==> config.mk <==
export PLATFORM = ihp-sg13g2
export DESIGN_NAME = rice_core_fetch_unit_flat
export DESIGN_NICKNAME = d
export VERILOG_FILES = /design/src/rtl/rice_core_pkg.sv /design/src/rtl/rice_core_pipeline_if.sv /design/src/rtl/rice_core_fetch_fifo.sv /design/src/rtl/rice_core_fetch_unit.sv /design/src/flat_wrapper.sv
export SDC_FILE = /design/constraint.sdc
export NUM_CORES = 1
export LEC_CHECK = 0
export BUFFER_PORTS_ARGS = -buffer_cell sg13g2_buf_4
export CORE_ASPECT_RATIO = 1.5
export CORE_MARGIN = 25
export CORE_UTILIZATION = 45
export CTS_BUF_LIST = sg13g2_buf_16
export DETAILED_ROUTE_END_ITERATION = 6
export PLACE_DENSITY = 0.75
export RECOVER_POWER = 100
export SYNTH_ARGS = -nofsm -noshare
export SYNTH_HDL_FRONTEND = slang
export SYNTH_HIERARCHICAL = 1
export SYNTH_SLANG_ARGS = --single-unit
==> constraint.sdc <==
create_clock -name i_clk -period 2.2 [get_ports i_clk]
set_input_delay 0.44 -clock i_clk [delete_from_list [all_inputs] [get_ports i_clk]]
set_output_delay 0.44 -clock i_clk [all_outputs]
set_load 0.005 [all_outputs]
==> src/rtl/rice_core_pkg.sv <==
// Shared types for the rice core front end: IF->ID result payload, PC and instruction words.
package rice_core_pkg;

   localparam int unsigned RICE_CORE_XLEN       = 32;
   localparam int unsigned RICE_CORE_INST_W     = 32;
   localparam int unsigned RICE_CORE_INST_BYTES = 4;

   typedef logic [RICE_CORE_XLEN-1:0]   rice_core_pc;
   typedef logic [RICE_CORE_INST_W-1:0] rice_core_inst;

   typedef struct packed {
      logic          valid;
      rice_core_pc   pc;
      rice_core_inst inst;
   } rice_core_if_result;

endpackage

==> src/rtl/rice_core_pipeline_if.sv <==
// IF/ID handshake bundle: ID drives stall/flush/redirect, IF drives the fetched instruction.
interface rice_core_pipeline_if;
   import rice_core_pkg::*;

   logic               stall;
   logic               flush;
   rice_core_pc        flush_pc;
   rice_core_if_result if_result;

   modport if_stage (input stall, flush, flush_pc, output if_result);
   modport id_stage (output stall, flush, flush_pc, input if_result);

endinterface

==> src/rtl/rice_core_fetch_fifo.sv <==
// Small power-of-two FIFO with synchronous clear; head shows the last popped entry while empty.
module rice_core_fetch_fifo #(
   parameter int unsigned WIDTH = 32,
   parameter int unsigned DEPTH = 2
) (
   input  logic                    clk,
   input  logic                    rst,
   input  logic                    push,
   input  logic                    pop,
   input  logic                    clear,
   input  logic [WIDTH-1:0]        push_data,
   output logic [WIDTH-1:0]        head,
   output logic [$clog2(DEPTH):0]  count
);
   localparam int unsigned PTR_W = $clog2(DEPTH);
   localparam int unsigned CNT_W = PTR_W + 1;

   logic [WIDTH-1:0] mem [DEPTH];
   logic [PTR_W-1:0] wr_ptr;
   logic [PTR_W-1:0] rd_ptr;

   // Clear rewinds the write side only, so the read side keeps pointing past the last popped word.
   always_ff @(posedge clk or posedge rst) begin
      if (rst) begin
         wr_ptr <= '0;
         rd_ptr <= '0;
         count  <= '0;
         for (int unsigned i = 0; i < DEPTH; i++) begin
            mem[i] <= '0;
         end
      end else if (clear) begin
         wr_ptr <= rd_ptr;
         count  <= '0;
      end else begin
         if (push) begin
            mem[wr_ptr] <= push_data;
            wr_ptr      <= wr_ptr + PTR_W'(1);
         end
         if (pop) begin
            rd_ptr <= rd_ptr + PTR_W'(1);
         end
         count <= count + CNT_W'(push) - CNT_W'(pop);
      end
   end

   assign head = (count == '0) ? mem[rd_ptr - PTR_W'(1)] : mem[rd_ptr];

endmodule

==> src/rtl/rice_core_fetch_unit.sv <==
// IF stage: credit-limited in-order fetch with PC/instruction buffers and stale-response discard.
// Optional perf counters (o_fetch_count, o_discard_count) when RICE_CORE_FETCH_PERF_COUNTER_EN is defined.
module rice_core_fetch_unit
   import rice_core_pkg::*;
#(
   parameter int unsigned     XLEN         = RICE_CORE_XLEN,
   parameter int unsigned     DEPTH        = 2,
   parameter logic [XLEN-1:0] RESET_VECTOR = '0
) (
   input  logic                        i_clk,
   input  logic                        i_rst,
   rice_core_pipeline_if.if_stage      pipeline_if,
   output logic                        o_inst_request_valid,
   input  logic                        i_inst_request_ready,
   output logic [XLEN-1:0]             o_inst_address,
   input  logic                        i_inst_response_valid,
   input  logic [RICE_CORE_INST_W-1:0] i_inst_response_data
`ifdef RICE_CORE_FETCH_PERF_COUNTER_EN
   ,
   output logic [31:0]                 o_fetch_count,
   output logic [31:0]                 o_discard_count
`endif
);
   localparam int unsigned CNT_W = $clog2(DEPTH) + 1;
   localparam int unsigned OCC_W = CNT_W + 1;

   logic [XLEN-1:0]             pc;
   logic [XLEN-1:0]             pc_head;
   logic [RICE_CORE_INST_W-1:0] inst_head;
   logic [CNT_W-1:0]            pc_count;
   logic [CNT_W-1:0]            inst_count;
   logic [CNT_W-1:0]            discard_count;
   logic [OCC_W-1:0]            occupancy;
   logic [OCC_W-1:0]            outstanding;
   logic                        credit;
   logic                        req_valid_c;
   logic                        accept;
   logic                        resp_drop;
   logic                        inst_push;
   logic                        pop;
   rice_core_if_result          if_result_c;

   // Outstanding = every request whose response has not yet come back, stale or live.
   always_comb begin
      occupancy   = OCC_W'(pc_count) + OCC_W'(discard_count);
      outstanding = OCC_W'(discard_count) + OCC_W'(pc_count) - OCC_W'(inst_count);
      credit      = occupancy < OCC_W'(DEPTH);
      req_valid_c = credit && !pipeline_if.flush && !i_rst;
      accept      = req_valid_c && i_inst_request_ready;
      resp_drop   = i_inst_response_valid && (pipeline_if.flush || discard_count != '0);
      inst_push   = i_inst_response_valid && !resp_drop;
      pop         = (inst_count != '0) && !pipeline_if.stall && !pipeline_if.flush;
   end

   always_comb begin
      if_result_c       = '0;
      if_result_c.valid = inst_count != '0;
      if_result_c.pc    = pc_head;
      if_result_c.inst  = inst_head;
   end

   assign pipeline_if.if_result = if_result_c;
   assign o_inst_request_valid  = req_valid_c;
   assign o_inst_address        = pc;

   // On redirect, all live in-flight requests become stale; a response landing now is already dropped.
   always_ff @(posedge i_clk or posedge i_rst) begin
      if (i_rst) begin
         pc            <= RESET_VECTOR;
         discard_count <= '0;
      end else if (pipeline_if.flush) begin
         pc            <= {pipeline_if.flush_pc[XLEN-1:2], 2'b00};
         discard_count <= CNT_W'(outstanding - OCC_W'(i_inst_response_valid));
      end else begin
         if (accept) begin
            pc <= pc + XLEN'(RICE_CORE_INST_BYTES);
         end
         if (i_inst_response_valid && discard_count != '0) begin
            discard_count <= discard_count - CNT_W'(1);
         end
      end
   end

   rice_core_fetch_fifo #(.WIDTH(XLEN), .DEPTH(DEPTH)) pc_fifo (
      .clk       (i_clk),
      .rst       (i_rst),
      .push      (accept),
      .pop       (pop),
      .clear     (pipeline_if.flush),
      .push_data (pc),
      .head      (pc_head),
      .count     (pc_count)
   );

   rice_core_fetch_fifo #(.WIDTH(RICE_CORE_INST_W), .DEPTH(DEPTH)) inst_fifo (
      .clk       (i_clk),
      .rst       (i_rst),
      .push      (inst_push),
      .pop       (pop),
      .clear     (pipeline_if.flush),
      .push_data (i_inst_response_data),
      .head      (inst_head),
      .count     (inst_count)
   );

`ifdef RICE_CORE_FETCH_PERF_COUNTER_EN
   always_ff @(posedge i_clk or posedge i_rst) begin
      if (i_rst) begin
         o_fetch_count   <= '0;
         o_discard_count <= '0;
      end else begin
         if (pop) begin
            o_fetch_count <= o_fetch_count + 32'd1;
         end
         if (resp_drop) begin
            o_discard_count <= o_discard_count + 32'd1;
         end
      end
   end
`endif

   no_orphan_response: assert property (@(posedge i_clk) disable iff (i_rst)
      i_inst_response_valid |-> (outstanding != '0));

endmodule

==> src/flat_wrapper.sv <==
// flat-port wrapper written by rule: the top's interface ports become plain ports
module rice_core_fetch_unit_flat import rice_core_pkg::*;
#(
   parameter int unsigned     XLEN         = RICE_CORE_XLEN,
   parameter int unsigned     DEPTH        = 2,
   parameter logic [XLEN-1:0] RESET_VECTOR = '0
)
  (i_clk, i_rst, o_inst_request_valid, i_inst_request_ready, o_inst_address, i_inst_response_valid, i_inst_response_data, pipeline_if_stall, pipeline_if_flush, pipeline_if_flush_pc, pipeline_if_if_result);
  rice_core_pipeline_if pipeline_if_i ();
  input  logic i_clk;
  input  logic i_rst;
  output logic o_inst_request_valid;
  input  logic i_inst_request_ready;
  output logic [XLEN-1:0] o_inst_address;
  input  logic i_inst_response_valid;
  input  logic [RICE_CORE_INST_W-1:0] i_inst_response_data;
  input wire logic [$bits(pipeline_if_i.stall)-1:0] pipeline_if_stall;
  input wire logic [$bits(pipeline_if_i.flush)-1:0] pipeline_if_flush;
  input wire logic [$bits(pipeline_if_i.flush_pc)-1:0] pipeline_if_flush_pc;
  output wire logic [$bits(pipeline_if_i.if_result)-1:0] pipeline_if_if_result;
  assign pipeline_if_i.stall = pipeline_if_stall;
  assign pipeline_if_i.flush = pipeline_if_flush;
  assign pipeline_if_i.flush_pc = pipeline_if_flush_pc;
  assign pipeline_if_if_result = pipeline_if_i.if_result;
  rice_core_fetch_unit #(.XLEN(XLEN), .DEPTH(DEPTH), .RESET_VECTOR(RESET_VECTOR)) u_core (.i_clk(i_clk), .i_rst(i_rst), .pipeline_if(pipeline_if_i), .o_inst_request_valid(o_inst_request_valid), .i_inst_request_ready(i_inst_request_ready), .o_inst_address(o_inst_address), .i_inst_response_valid(i_inst_response_valid), .i_inst_response_data(i_inst_response_data));
endmodule
# ---- Yosys cells after proc, flatten, opt, wreduce, memory -nomap -nowiden
# Cells that the tools add are included.
dict set report op_classes {
  magnitude_cmp 9
  reduce_logical 25
  mux 30
  add_sub_neg 15
  bitwise_logic 7
}
# cell count
set op_table {}
lappend op_table {{$mux 32} 18}
lappend op_table {{$bwmux 64} 2}
lappend op_table {{$demux 32 s1} 2}
lappend op_table {{$add 32x3->32 const B} 1}
lappend op_table {{$ge 2x2->1 const B} 6}
lappend op_table {{$not 1->2} 6}
lappend op_table {{$logic_and 1x1->1} 10}
lappend op_table {{$reduce_bool 2->1} 5}
lappend op_table {{$mux 2} 4}
lappend op_table {{$reduce_and 2->1} 3}
lappend op_table {{$sub 2x1->2} 3}
lappend op_table {{$add 1x1->1 const B} 4}
lappend op_table {{$add 2x1->2} 2}
lappend op_table {{$logic_not 1->1} 4}
lappend op_table {{$logic_not 2->1} 2}
lappend op_table {{$lt 2x1->1 const B} 2}
lappend op_table {{$mux 1} 4}
lappend op_table {{$add 2x2->3} 1}
lappend op_table {{$lt 3x2->1 const B} 1}
lappend op_table {{$sub 1x1->1 const B} 2}
lappend op_table {{$sub 2x1->2 const B} 1}
lappend op_table {{$sub 2x2->2} 1}
lappend op_table {{$logic_or 1x1->1} 1}
lappend op_table {{$not 1->1} 1}
dict set report totals {
  elab_cells 98
  input_bits 70
  output_inout_bits 98
  register_bits 170
}

# ---- Depth between registers and ports, before layout
# Gate-level depths: netlist of the first run.
dict set report logic_depth {
  ltp_word 8
  ltp_mapped 11
  depth_no_buf 6
}

# ---- By module
# The synthesis of the first run kept the hierarchy.
# module seq_area_each_um2 instances area_per_inst_um2 cells_per_inst
set modules_own_cells {}
lappend modules_own_cells {rice_core_fetch_fifo 3331.2 2 5472.2 194}
lappend modules_own_cells {rice_core_fetch_unit 1567.6 1 3834.8 267}

# ---- Worst setup path after synthesis of the first run
# Ideal clock, no wire load.
dict set report synth_path {
  kind {in2reg}
  start {input port pipeline_if_flush}
  end {register u_core/inst_fifo/mem[32] (netlist name)}
  t_arrival_ns 1.777
  n_path_buf 4
  setup_slack_ns 0.302
  path_stages 8
  setup_time_ns 0.122
  path_cell_list {buf_4 > buf_1 > buf_1 > nor4_1 > inv_1 > nor3_2 > buf_8 > mux2_1}
}
dict set report synth_via {
  elab_chain_cells 5
  elab_cells_between_ends 6
}
# element line
set synth_lines {}
lappend synth_lines {{start, declared} flat_wrapper.sv:18} ;# input wire logic [$bits(pipeline_if_i.flush)-1:0] pipeline_if_flush;
lappend synth_lines {{$logic_or 1x1->1} rice_core_fetch_unit.sv:50} ;# resp_drop = i_inst_response_valid && (pipeline_if.flush || discard_count != '0);
lappend synth_lines {{$logic_and 1x1->1} rice_core_fetch_unit.sv:50}
lappend synth_lines {{$logic_not 1->1} rice_core_fetch_unit.sv:51} ;# inst_push = i_inst_response_valid && !resp_drop;
lappend synth_lines {{$logic_and 1x1->1} rice_core_fetch_unit.sv:51}
lappend synth_lines {{named net u_core.inst_push} rice_core_fetch_unit.sv:39} ;# logic inst_push;
lappend synth_lines {{$reduce_and 2->1 (no source line)} n/a}
lappend synth_lines {{end signal, assigned by index} rice_core_fetch_fifo.sv:36} ;# mem[wr_ptr] <= push_data;
lappend synth_lines {{end, declared} rice_core_fetch_fifo.sv:18} ;# logic [WIDTH-1:0] mem [DEPTH];
# The timed path passes the listed nets, and every way through them passes these cells.
# A chain may end at the register's enable or synchronous reset.

# ---- Worst setup path in the final report of the first run
dict set report layout_path {
  start {register u_core.pc_fifo.count[0]}
  end {output port pipeline_if_if_result[48]}
}
dict set report layout_via {
  elab_chain_cells 2
}
# element line
set layout_lines {}
lappend layout_lines {{start, declared} rice_core_fetch_fifo.sv:13} ;# output logic [$clog2(DEPTH):0] count
lappend layout_lines {{start signal, assigned} rice_core_fetch_fifo.sv:42} ;# count <= count + CNT_W'(push) - CNT_W'(pop);
lappend layout_lines {{$logic_not 2->1} rice_core_fetch_fifo.sv:46} ;# assign head = (count == '0) ? mem[rd_ptr - PTR_W'(1)] : mem[rd_ptr];
lappend layout_lines {{$mux 32} rice_core_fetch_fifo.sv:46}
lappend layout_lines {{end, declared} flat_wrapper.sv:20} ;# output wire logic [$bits(pipeline_if_i.if_result)-1:0] pipeline_if_if_result;
# No other way between the ends.

==> flow_metrics.env, run 1 <==
export IMPL_htree_levels=5
export IMPL_clk_latency_ns=0.29
export IMPL_cts_tree="built"
export IMPL_critical_path_top_delay_family="buffers and inverters"
export IMPL_die_x_um=198.0
export IMPL_rows=58
export IMPL_ys_top_cells_by_area="dfrbpq_1, mux2_1, buf_8"
export IMPL_dp_hpwl_um=24040
export IMPL_worstPathArrival_ns=1.63
export IMPL_synth_comb_area_leader="multiplexers"
export IMPL_cts_sinks=168
export IMPL_yosysUniqueCellTypes=33
export IMPL_well_tap_count=0
export IMPL_min_period_ns=2.066
export IMPL_setup_worst_path_class="flop to output port"
export IMPL_worst_slew_margin_rel=0.7671
export IMPL_crit_path_top_delay_cell="dfrbpq_1"
export IMPL_vias=5916
export IMPL_cts_hold_buf=0
export IMPL_antenna_found_initial=0
export IMPL_setup_viol=0
export IMPL_port_buffers=163
export IMPL_root_buffer="buf_16"
export IMPL_grt_usage=0.07734
export IMPL_worst_setup_path_end_kind="output port"
export IMPL_fin_crit_sh=0.9390
export IMPL_drtIter0Drc=373
export IMPL_stdcell_count=942
export IMPL_tns_ns=0
export IMPL_synthFlopType="dfrbpq_1"
export IMPL_io_pins=168
export IMPL_critPathLaunchType="flop"
export IMPL_synth_compound_area_frac=0.04401
export IMPL_first_global_vias=6231
export IMPL_cap_violations=0
export IMPL_ys_warn_count=6
export IMPL_cpPeakStageDelay_ns=0.24
export IMPL_synthSimpleGateAreaFrac=0.09551
export IMPL_powerDensity_mw_per_mm2=721.0
export IMPL_drc=0
export IMPL_placed_area_mm2=0.01742
export IMPL_start_util=0.4575
export IMPL_drive_above_1_share=0.1614
export IMPL_path_buf_inv=4
export IMPL_wl_metal4_um=711
export IMPL_failed_checks="max-fanout violations"
export IMPL_gp_congestion=0.5669
export IMPL_metal3_length_um=14420
export IMPL_crit_chain="nor2_1, xnor2_1, buf_1, buf_1, buf_1, mux2_2, dlygate4sd1_1"
export IMPL_drtAntennaViolNets=0
export IMPL_wl_metal2_um=16070
export IMPL_fp_dieArea_mm2=0.05384
export IMPL_cp_max_fo=8
export IMPL_yosys_area_share_xor_xnor=0.01768
export IMPL_setup_ws_ns=0.1341
export IMPL_fin_area_mm2=0.01949
export IMPL_routed_via_density=6.280
export IMPL_cts_buffers_inserted=49
export IMPL_nNetsFinal=1006
export IMPL_hold_path_class="flop to flop"
export IMPL_clk_pin_slew_ns=0.02
export IMPL_die_h_um=272.0
export IMPL_synth_common_cells="mux2_1, dfrbpq_1, nand2_1"
export IMPL_max_freq_mhz=484.1
export IMPL_synth_cells=655
export IMPL_path_common_cell="buf_1"
export IMPL_synth_area_per_cell_um2=22.57
export IMPL_synth_most_common_cell="mux2_1"
export IMPL_clk_path_buf_depth=3
export IMPL_wl_per_cell_um=33.13
export IMPL_peakVddDrop_mv=6.786
export IMPL_status="complete, but fails checks"
export IMPL_placedCellCount=882
export IMPL_synth_top_cell_area_share=0.5569
export IMPL_required_ns=1.76
export IMPL_worst_slew_pin_slew_ns=0.5839
export IMPL_synth_top_cell_by_area="dfrbpq_1"
export IMPL_wirelength_um=31210
export IMPL_grt_overflow=0
export IMPL_core_mm2=0.03231
export IMPL_rsz0062_at_grt="no"
export IMPL_grt_pass1_wl_um=46940
export IMPL_place_ws_ns=0.2365
export IMPL_finalClockSkew_ns=0.01394
export IMPL_layout_area_overhead_vs_synth_pct=31.87
export IMPL_slew_violations=0
export IMPL_drv_fanout=1
export IMPL_ys_seq_elements=168
export IMPL_n_antenna_cell=0
export IMPL_syn_area_mm2=0.01478
export IMPL_yosysSeqAreaShare=0.5569
export IMPL_hold_violations=0
export IMPL_grt_max_degree=17
export IMPL_drtPass1Iterations=5
export IMPL_p_leak_nw=971.7
export IMPL_synth_mux_area_frac=0.2436
export IMPL_num_fill_cells=1548
## kinds of logic after synthesis
| group | after synthesis |
|---|---|
| and+or+nand+nor | 150 |
| muxes | 198 |
| DFF | 168 |
| AOI/OAI and AO/OA | 65 |
| xor gates and xnor gates | 18 |
| other | 1 |
| buffers and inverters | 55 |
## state kept, by name, summed over array words and instances (netlist names)
name                     cells
u_core/pc_fifo/wr_ptr        1
u_core/pc_fifo/mem          64
u_core/inst_fifo/rd_ptr      1
u_core/pc_fifo/rd_ptr        1
u_core/inst_fifo/wr_ptr      1
u_core/discard_count         2
u_core/inst_fifo/mem        64
u_core/inst_fifo/count       2
u_core/o_inst_address       30
u_core/pc_fifo/count         2
## where the power goes
part | internal (mW) | switching, mW | total, mW
Clock | 3.23 | 1.18 | 4.41
Sequential | 5.75 | 0.453 | 6.21
Combinational | 2.20 | 1.23 | 3.43
Total | 11.2 | 2.86 | 14.1
## area by class of cell
cell class / instances / area (µm²) / share of cell area
Clock buffer: 49 / 2223 / 0.1140
Clock inverter: 8 / 43.55 / 0.002234
Inverter: 20 / 108.9 / 0.005586
Multi-Input combinational cell: 431 / 5888 / 0.3021
Sequential cell: 168 / 8230 / 0.4223
Tie cell: 6 / 43.55 / 0.002234
Timing Repair Buffer: 260 / 2954 / 0.1516
## cells in the final DEF, fill, tap and decap left out, drive strengths merged, types with 7 or more instances in the layout
cell / count
nor4: 7
nand2b: 15
a21oi: 13
mux2: 198
xnor2: 17
o21ai: 24
nand3: 16
inv: 28
dlygate4sd1: 14
nor2: 26
nand2: 26
nor2b: 15
dlygate4sd2: 35
dfrbpq: 168
and2: 9
nor3: 8
nand4: 11
buf: 260
a22oi: 24
## layer usage
| layer | GRT usage | part of all wire |
|---|---|---|
| Metal5 | 0 | 0.00042 |
| Metal4 | 0.0007431 | 0.023 |
| Metal3 | 0.1220 | 0.46 |
| Metal2 | 0.1945 | 0.51 |
## worst paths after layout
kind	cells past startpoint	to	startpoint	slack, ns
setup / recovery	7	pipeline_if_if_result[48]	u_core/pc_fifo/count[0]	0.13
hold / removal	1	u_core/inst_fifo/rd_ptr	u_core/inst_fifo/rd_ptr	0.30
setup reg to reg	8	u_core/pc_fifo/mem[48]	u_core/pc_fifo/count[1]	0.34
hold reg to reg	1	u_core/inst_fifo/rd_ptr	u_core/inst_fifo/rd_ptr	0.30
max in group asynchronous	4	u_core/pc_fifo/mem[0]	i_rst	1.10
min in group asynchronous	2	u_core/discard_count[0]	i_rst	0.46
## what timing repair did
item,4_1_cts,5_1_grt
setup buffers,0,3
endpoints found under the setup margin,0,1
hold endpoints to repair,0,0
gates resized for setup,0,0
## per-stage QoR
stage | hold slack (ns) | util | power (mW)
2_1_floorplan | 0.2798 | - | 8.236
3_3_place_gp | 0.2959 | 0.5391 | 9.859
3_5_place_dp | 0.2984 | 0.5391 | 9.935
4_1_cts | 0.3042 | 0.6092 | 14.40
5_1_grt | 0.2899 | 0.6033 | 14.65
6_report | 0.3049 | 0.6033 | 14.05
Power figures use the tool's default switching activity.
==> run 2, diff against run 1 <==
Settings changed: CORE_MARGIN 25 to 20, RECOVER_POWER 100 to unset.
==> flow_metrics.env, run 2 (same netlist as run 1, synthesis figures left out) <==
export IMPL_path_common_cell="buf_1"
export IMPL_clk_pin_slew_ns=0.02
export IMPL_setup_viol=0
export IMPL_drive_above_1_share=0.2540
export IMPL_min_to="u_core/inst_fifo/rd_ptr"
export IMPL_hold_path_depth=1
export IMPL_fp_dieArea_mm2=0.04924
export IMPL_slew_violations=0
export IMPL_worst_slew_pin_slew_ns=0.5161
export IMPL_crit_path_top_delay_cell="xnor2_1"
export IMPL_rsz0062_at_grt="no"
export IMPL_rows=58
export IMPL_timing_rr_end="u_core/o_inst_address[12]"
export IMPL_wirelength_um=30560
export IMPL_worstPathArrival_ns=1.62
export IMPL_wl_metal2_um=16570
export IMPL_well_tap_count=0
export IMPL_status="complete, but fails checks"
export IMPL_tns_ns=0
export IMPL_htree_levels=5
export IMPL_worst_setup_path_end_kind="output port"
export IMPL_layout_area_overhead_vs_synth_pct=33.00
export IMPL_powerDensity_mw_per_mm2=726.0
export IMPL_drtIter0Drc=247
export IMPL_peakVddDrop_mv=5.453
export IMPL_required_ns=1.76
export IMPL_first_global_vias=6110
export IMPL_cts_tree="built"
export IMPL_root_buffer="buf_16"
export IMPL_die_h_um=262.0
export IMPL_grt_usage=0.08282
export IMPL_core_mm2=0.03231
export IMPL_cpPeakStageDelay_ns=0.41
export IMPL_reg2regPathDepth=6
export IMPL_antenna_found_initial=0
export IMPL_routed_via_density=6.247
export IMPL_worst_slew_margin_rel=0.7942
export IMPL_max_freq_mhz=486.2
export IMPL_grt_pass1_wl_um=45970
export IMPL_min_period_ns=2.057
export IMPL_n_antenna_cell=0
export IMPL_final_common_cell="mux2_1"
export IMPL_grt_overflow=0
export IMPL_num_fill_cells=1558
export IMPL_cts_sinks=168
export IMPL_drc=0
export IMPL_cts_resized=0
export IMPL_critPathLaunchType="flop"
export IMPL_gp_congestion=0.5873
export IMPL_wl_per_cell_um=32.76
export IMPL_grt_max_degree=17
export IMPL_fin_crit_sh=0.9349
export IMPL_final_cell_mix="mux2_1, dfrbpq_1, buf_4"
export IMPL_start_util=0.4575
export IMPL_drtPass1Iterations=4
export IMPL_hold_violations=0
export IMPL_metal3_length_um=13500
export IMPL_hold_path_class="flop to flop"
export IMPL_finalClockSkew_ns=0.01044
export IMPL_port_buffers=163
export IMPL_postCtsSetupRepairBufs=0
export IMPL_dp_hpwl_um=23450
export IMPL_clk_latency_ns=0.29
export IMPL_setup_worst_path_class="flop to output port"
export IMPL_p_leak_nw=974.9
export IMPL_cts_hold_buf=0
export IMPL_drv_fanout=1
export IMPL_die_x_um=188.0
export IMPL_io_pins=168
export IMPL_whs_ns=0.2976
export IMPL_min_delay_start="u_core/inst_fifo/rd_ptr"
export IMPL_cts_buffers_inserted=49
export IMPL_wl_metal4_um=490
export IMPL_worstReg2RegStart="u_core/o_inst_address[2]"
export IMPL_nNetsFinal=997
export IMPL_cp_max_fo=8
export IMPL_failed_checks="max-fanout violations"
export IMPL_r2r_slack_ns=0.53
export IMPL_crit_chain="nor2_2, xnor2_1, buf_1, buf_1, mux2_1, buf_4"
export IMPL_drtAntennaViolNets=0
export IMPL_clk_path_buf_depth=3
export IMPL_vias=5828
export IMPL_cap_violations=0
-- run 2: cell type report --
class,instances,area (µm²),share of cell area
Clock buffer,49,2223,0.1131
Clock inverter,8,43.55,0.002215
Inverter,20,114.3,0.005815
Multi-Input combinational cell,431,5924,0.3014
Sequential cell,168,8230,0.4187
Tie cell,6,43.55,0.002215
Timing Repair Buffer,251,3079,0.1566
-- run 2: metal layers --
metal / global-route usage / part of all wire
Metal5: 0 / 0
Metal4: 0.0009087 / 0.016
Metal2: 0.2128 / 0.54
Metal3: 0.1276 / 0.44
-- run 2: how the worst max path moves through the flow --
stage | from | end | slack [ns] | cells after the start
global placement | pipeline_if_flush | u_core/pc_fifo/mem[47] | 0.32 | 9
CTS | u_core/inst_fifo/count[1] | pipeline_if_if_result[5] | 0.11 | 5
finish | u_core/inst_fifo/count[1] | pipeline_if_if_result[25] | 0.14 | 6
detailed placement | pipeline_if_flush | u_core/pc_fifo/mem[48] | 0.28 | 9
global route | u_core/inst_fifo/count[1] | pipeline_if_if_result[25] | 0.02 | 6
floorplan | pipeline_if_flush | u_core/inst_fifo/mem[32] | 0.30 | 8
-- run 2: where the power goes --
part           total, mW  switching (mW)  internal [mW]
registers           6.20           0.450           5.75
logic               3.63            1.25           2.38
clock network       4.44            1.20           3.23
total               14.3            2.90           11.4
-- run 2: critical path: cells and delay by family (launching register included) --
| kind | cells | cell delay, ns |
|---|---|---|
| xor+xnor | 1 | 0.41 |
| mux | 1 | 0.21 |
| buf+inv | 3 | 0.43 |
| flops | 1 | 0.22 |
| simple gates | 1 | 0.07 |
-- run 2: stage by stage --
step	cells	power [mW]	util	setup WS, ns	cell area (µm²)
floorplan	660	8.236	-	0.3015	14820
global placement	876	9.844	0.5383	0.3170	17390
detailed placement	876	9.903	0.5383	0.2813	17390
CTS	933	14.40	0.6084	0.1133	19660
global route	933	14.84	0.6084	0.02063	19660
finish	933	14.27	0.6084	0.1432	19660
==> run 3, diff against run 2 <==
Settings changed: PLACE_DENSITY 0.75 to 0.68.
==> flow_metrics.env, run 3 (same netlist as run 1, synthesis figures left out) <==
export IMPL_vias=5991
export IMPL_finalClockSkew_ns=0.004481
export IMPL_antenna_found_initial=0
export IMPL_setup_viol=0
export IMPL_cts_resized=0
export IMPL_port_buffers=163
export IMPL_start_util=0.4575
export IMPL_cts_hold_buf=0
export IMPL_postCtsSetupRepairBufs=0
export IMPL_critPathLaunchType="flop"
export IMPL_hold_violations=0
export IMPL_num_fill_cells=1517
export IMPL_powerDensity_mw_per_mm2=728.5
export IMPL_drtAntennaViolNets=0
export IMPL_clk_pin_slew_ns=0.02
export IMPL_grt_usage=0.08484
export IMPL_worstPathArrival_ns=1.61
export IMPL_drc=0
export IMPL_die_h_um=262.0
export IMPL_cap_violations=0
export IMPL_die_x_um=188.0
export IMPL_n_antenna_cell=0
export IMPL_path_buf_inv=2
export IMPL_fin_crit_sh=0.9306
export IMPL_rsz0062_at_grt="no"
export IMPL_core_mm2=0.03231
export IMPL_nNetsFinal=998
export IMPL_htree_levels=5
export IMPL_slew_violations=0
export IMPL_tns_ns=0
export IMPL_routed_via_density=6.414
export IMPL_swShare=0.2031
export IMPL_crit_path_top_delay_cell="xnor2_1"
export IMPL_io_pins=168
export IMPL_p_leak_nw=983.3
export IMPL_drtPass1Iterations=4
export IMPL_fin_area_mm2=0.01964
export IMPL_whs_ns=0.3021
export IMPL_worst_slew_pin_slew_ns=0.5380
export IMPL_p_switching_mw=2.905
export IMPL_drtIter0Drc=223
export IMPL_clk_latency_ns=0.29
export IMPL_well_tap_count=0
export IMPL_drv_fanout=1
export IMPL_hold_path_class="flop to flop"
export IMPL_internal_power_mw=11.40
export IMPL_fp_dieArea_mm2=0.04924
export IMPL_min_period_ns=2.047
export IMPL_pwr_share_comb=0.257
export IMPL_clockPowerShare=0.308
export IMPL_rows=58
export IMPL_grt_pass1_wl_um=48020
export IMPL_peakVddDrop_mv=7.745
export IMPL_setup_worst_path_class="flop to output port"
export IMPL_crit_chain="nor2_2, xnor2_1, buf_2, mux2_1, buf_4"
export IMPL_top_usage_layer="Metal2"
export IMPL_worst_slew_margin_rel=0.7854
export IMPL_critical_path_top_delay_family="XOR/XNOR gates"
export IMPL_required_ns=1.76
export IMPL_final_common_cell="mux2_1"
export IMPL_grt_max_degree=17
export IMPL_wl_per_cell_um=32.91
export IMPL_wirelength_um=30730
export IMPL_dp_hpwl_um=24250
export IMPL_drive_above_1_share=0.2516
export IMPL_cts_buffers_inserted=49
export IMPL_cpPeakStageDelay_ns=0.40
export IMPL_seq_power_share=0.435
export IMPL_status="complete, but fails checks"
export IMPL_gp_congestion=0.5804
export IMPL_clk_path_buf_depth=3
export IMPL_grt_metal4_usage=0.004089
export IMPL_layout_area_overhead_vs_synth_pct=32.88
export IMPL_grt_overflow=0
export IMPL_cp_max_fo=8
export IMPL_cts_sinks=168
export IMPL_metal3_usage=0.1298
export IMPL_root_buffer="buf_16"
export IMPL_max_freq_mhz=488.4
export IMPL_metal2_usage=0.2159
export IMPL_cts_tree="built"
export IMPL_first_global_vias=6524
export IMPL_final_cell_mix="mux2_1, dfrbpq_1, buf_4"
export IMPL_placed_area_mm2=0.01737
export IMPL_failed_checks="max-fanout violations"
export IMPL_worst_setup_path_end_kind="output port"
==> run 3: changes by cell type in the layout (fill, tap and decap cells not counted) <==
cell,delta
buf_1,+3
buf_4,-4
buf_2,+2
==> run 3: per-stage QoR <==
step	power, mW	worst slack (ns)	cells	utilization
after detailed placement	9.960	0.1588	877	0.5377
final	14.31	0.1526	934	0.6079
after CTS	14.43	0.1299	934	0.6079
after floorplan	8.236	0.3015	660	-
after global placement	9.853	0.2168	877	0.5377
after global routing	14.88	0.005327	934	0.6079
==> run 3: power by group through the flow <==
stage | Sequential [mW] | Combinational, mW | Clock (mW)
after floorplan | 6.10 | 2.13 | 0
after global placement | 6.19 | 3.66 | 0
after detailed placement | 6.25 | 3.71 | 0
after CTS | 6.23 | 3.75 | 4.45
after global routing | 6.32 | 3.98 | 4.59
final | 6.22 | 3.67 | 4.41
==> run 3: layout make-up <==
class                   instances  area (µm²)  share of cell area
repair buffers                252        3061              0.1559
tie cells                       6       43.55            0.002217
clock inverters                 8       43.55            0.002217
multi-input cells             431        5924              0.3016
inverters                      20       114.3            0.005820
clock buffers                  49        2223              0.1132
flip-flops and latches        168        8230              0.4191
==> run 3: path summary, 6_finish.rpt <==
kind,start,end,slack [ns],cells after the start
setup / recovery,u_core/pc_fifo/count[0],pipeline_if_if_result[39],0.15,5
hold / removal,u_core/pc_fifo/rd_ptr,u_core/pc_fifo/rd_ptr,0.30,1
setup reg to reg,u_core/pc_fifo/count[1],u_core/pc_fifo/mem[35],0.46,8
hold reg to reg,u_core/pc_fifo/rd_ptr,u_core/pc_fifo/rd_ptr,0.30,1
max in group asynchronous,i_rst,u_core/inst_fifo/mem[26],1.18,4
min in group asynchronous,i_rst,u_core/pc_fifo/count[1],0.46,2
==> run 3: routing by layer <==
metal | wire, µm | vias up
Metal1 | - | 3039
Metal3 | 13570 | 140
Metal5 | 0 | -
Metal2 | 16280 | 2812
Metal4 | 883 | 0
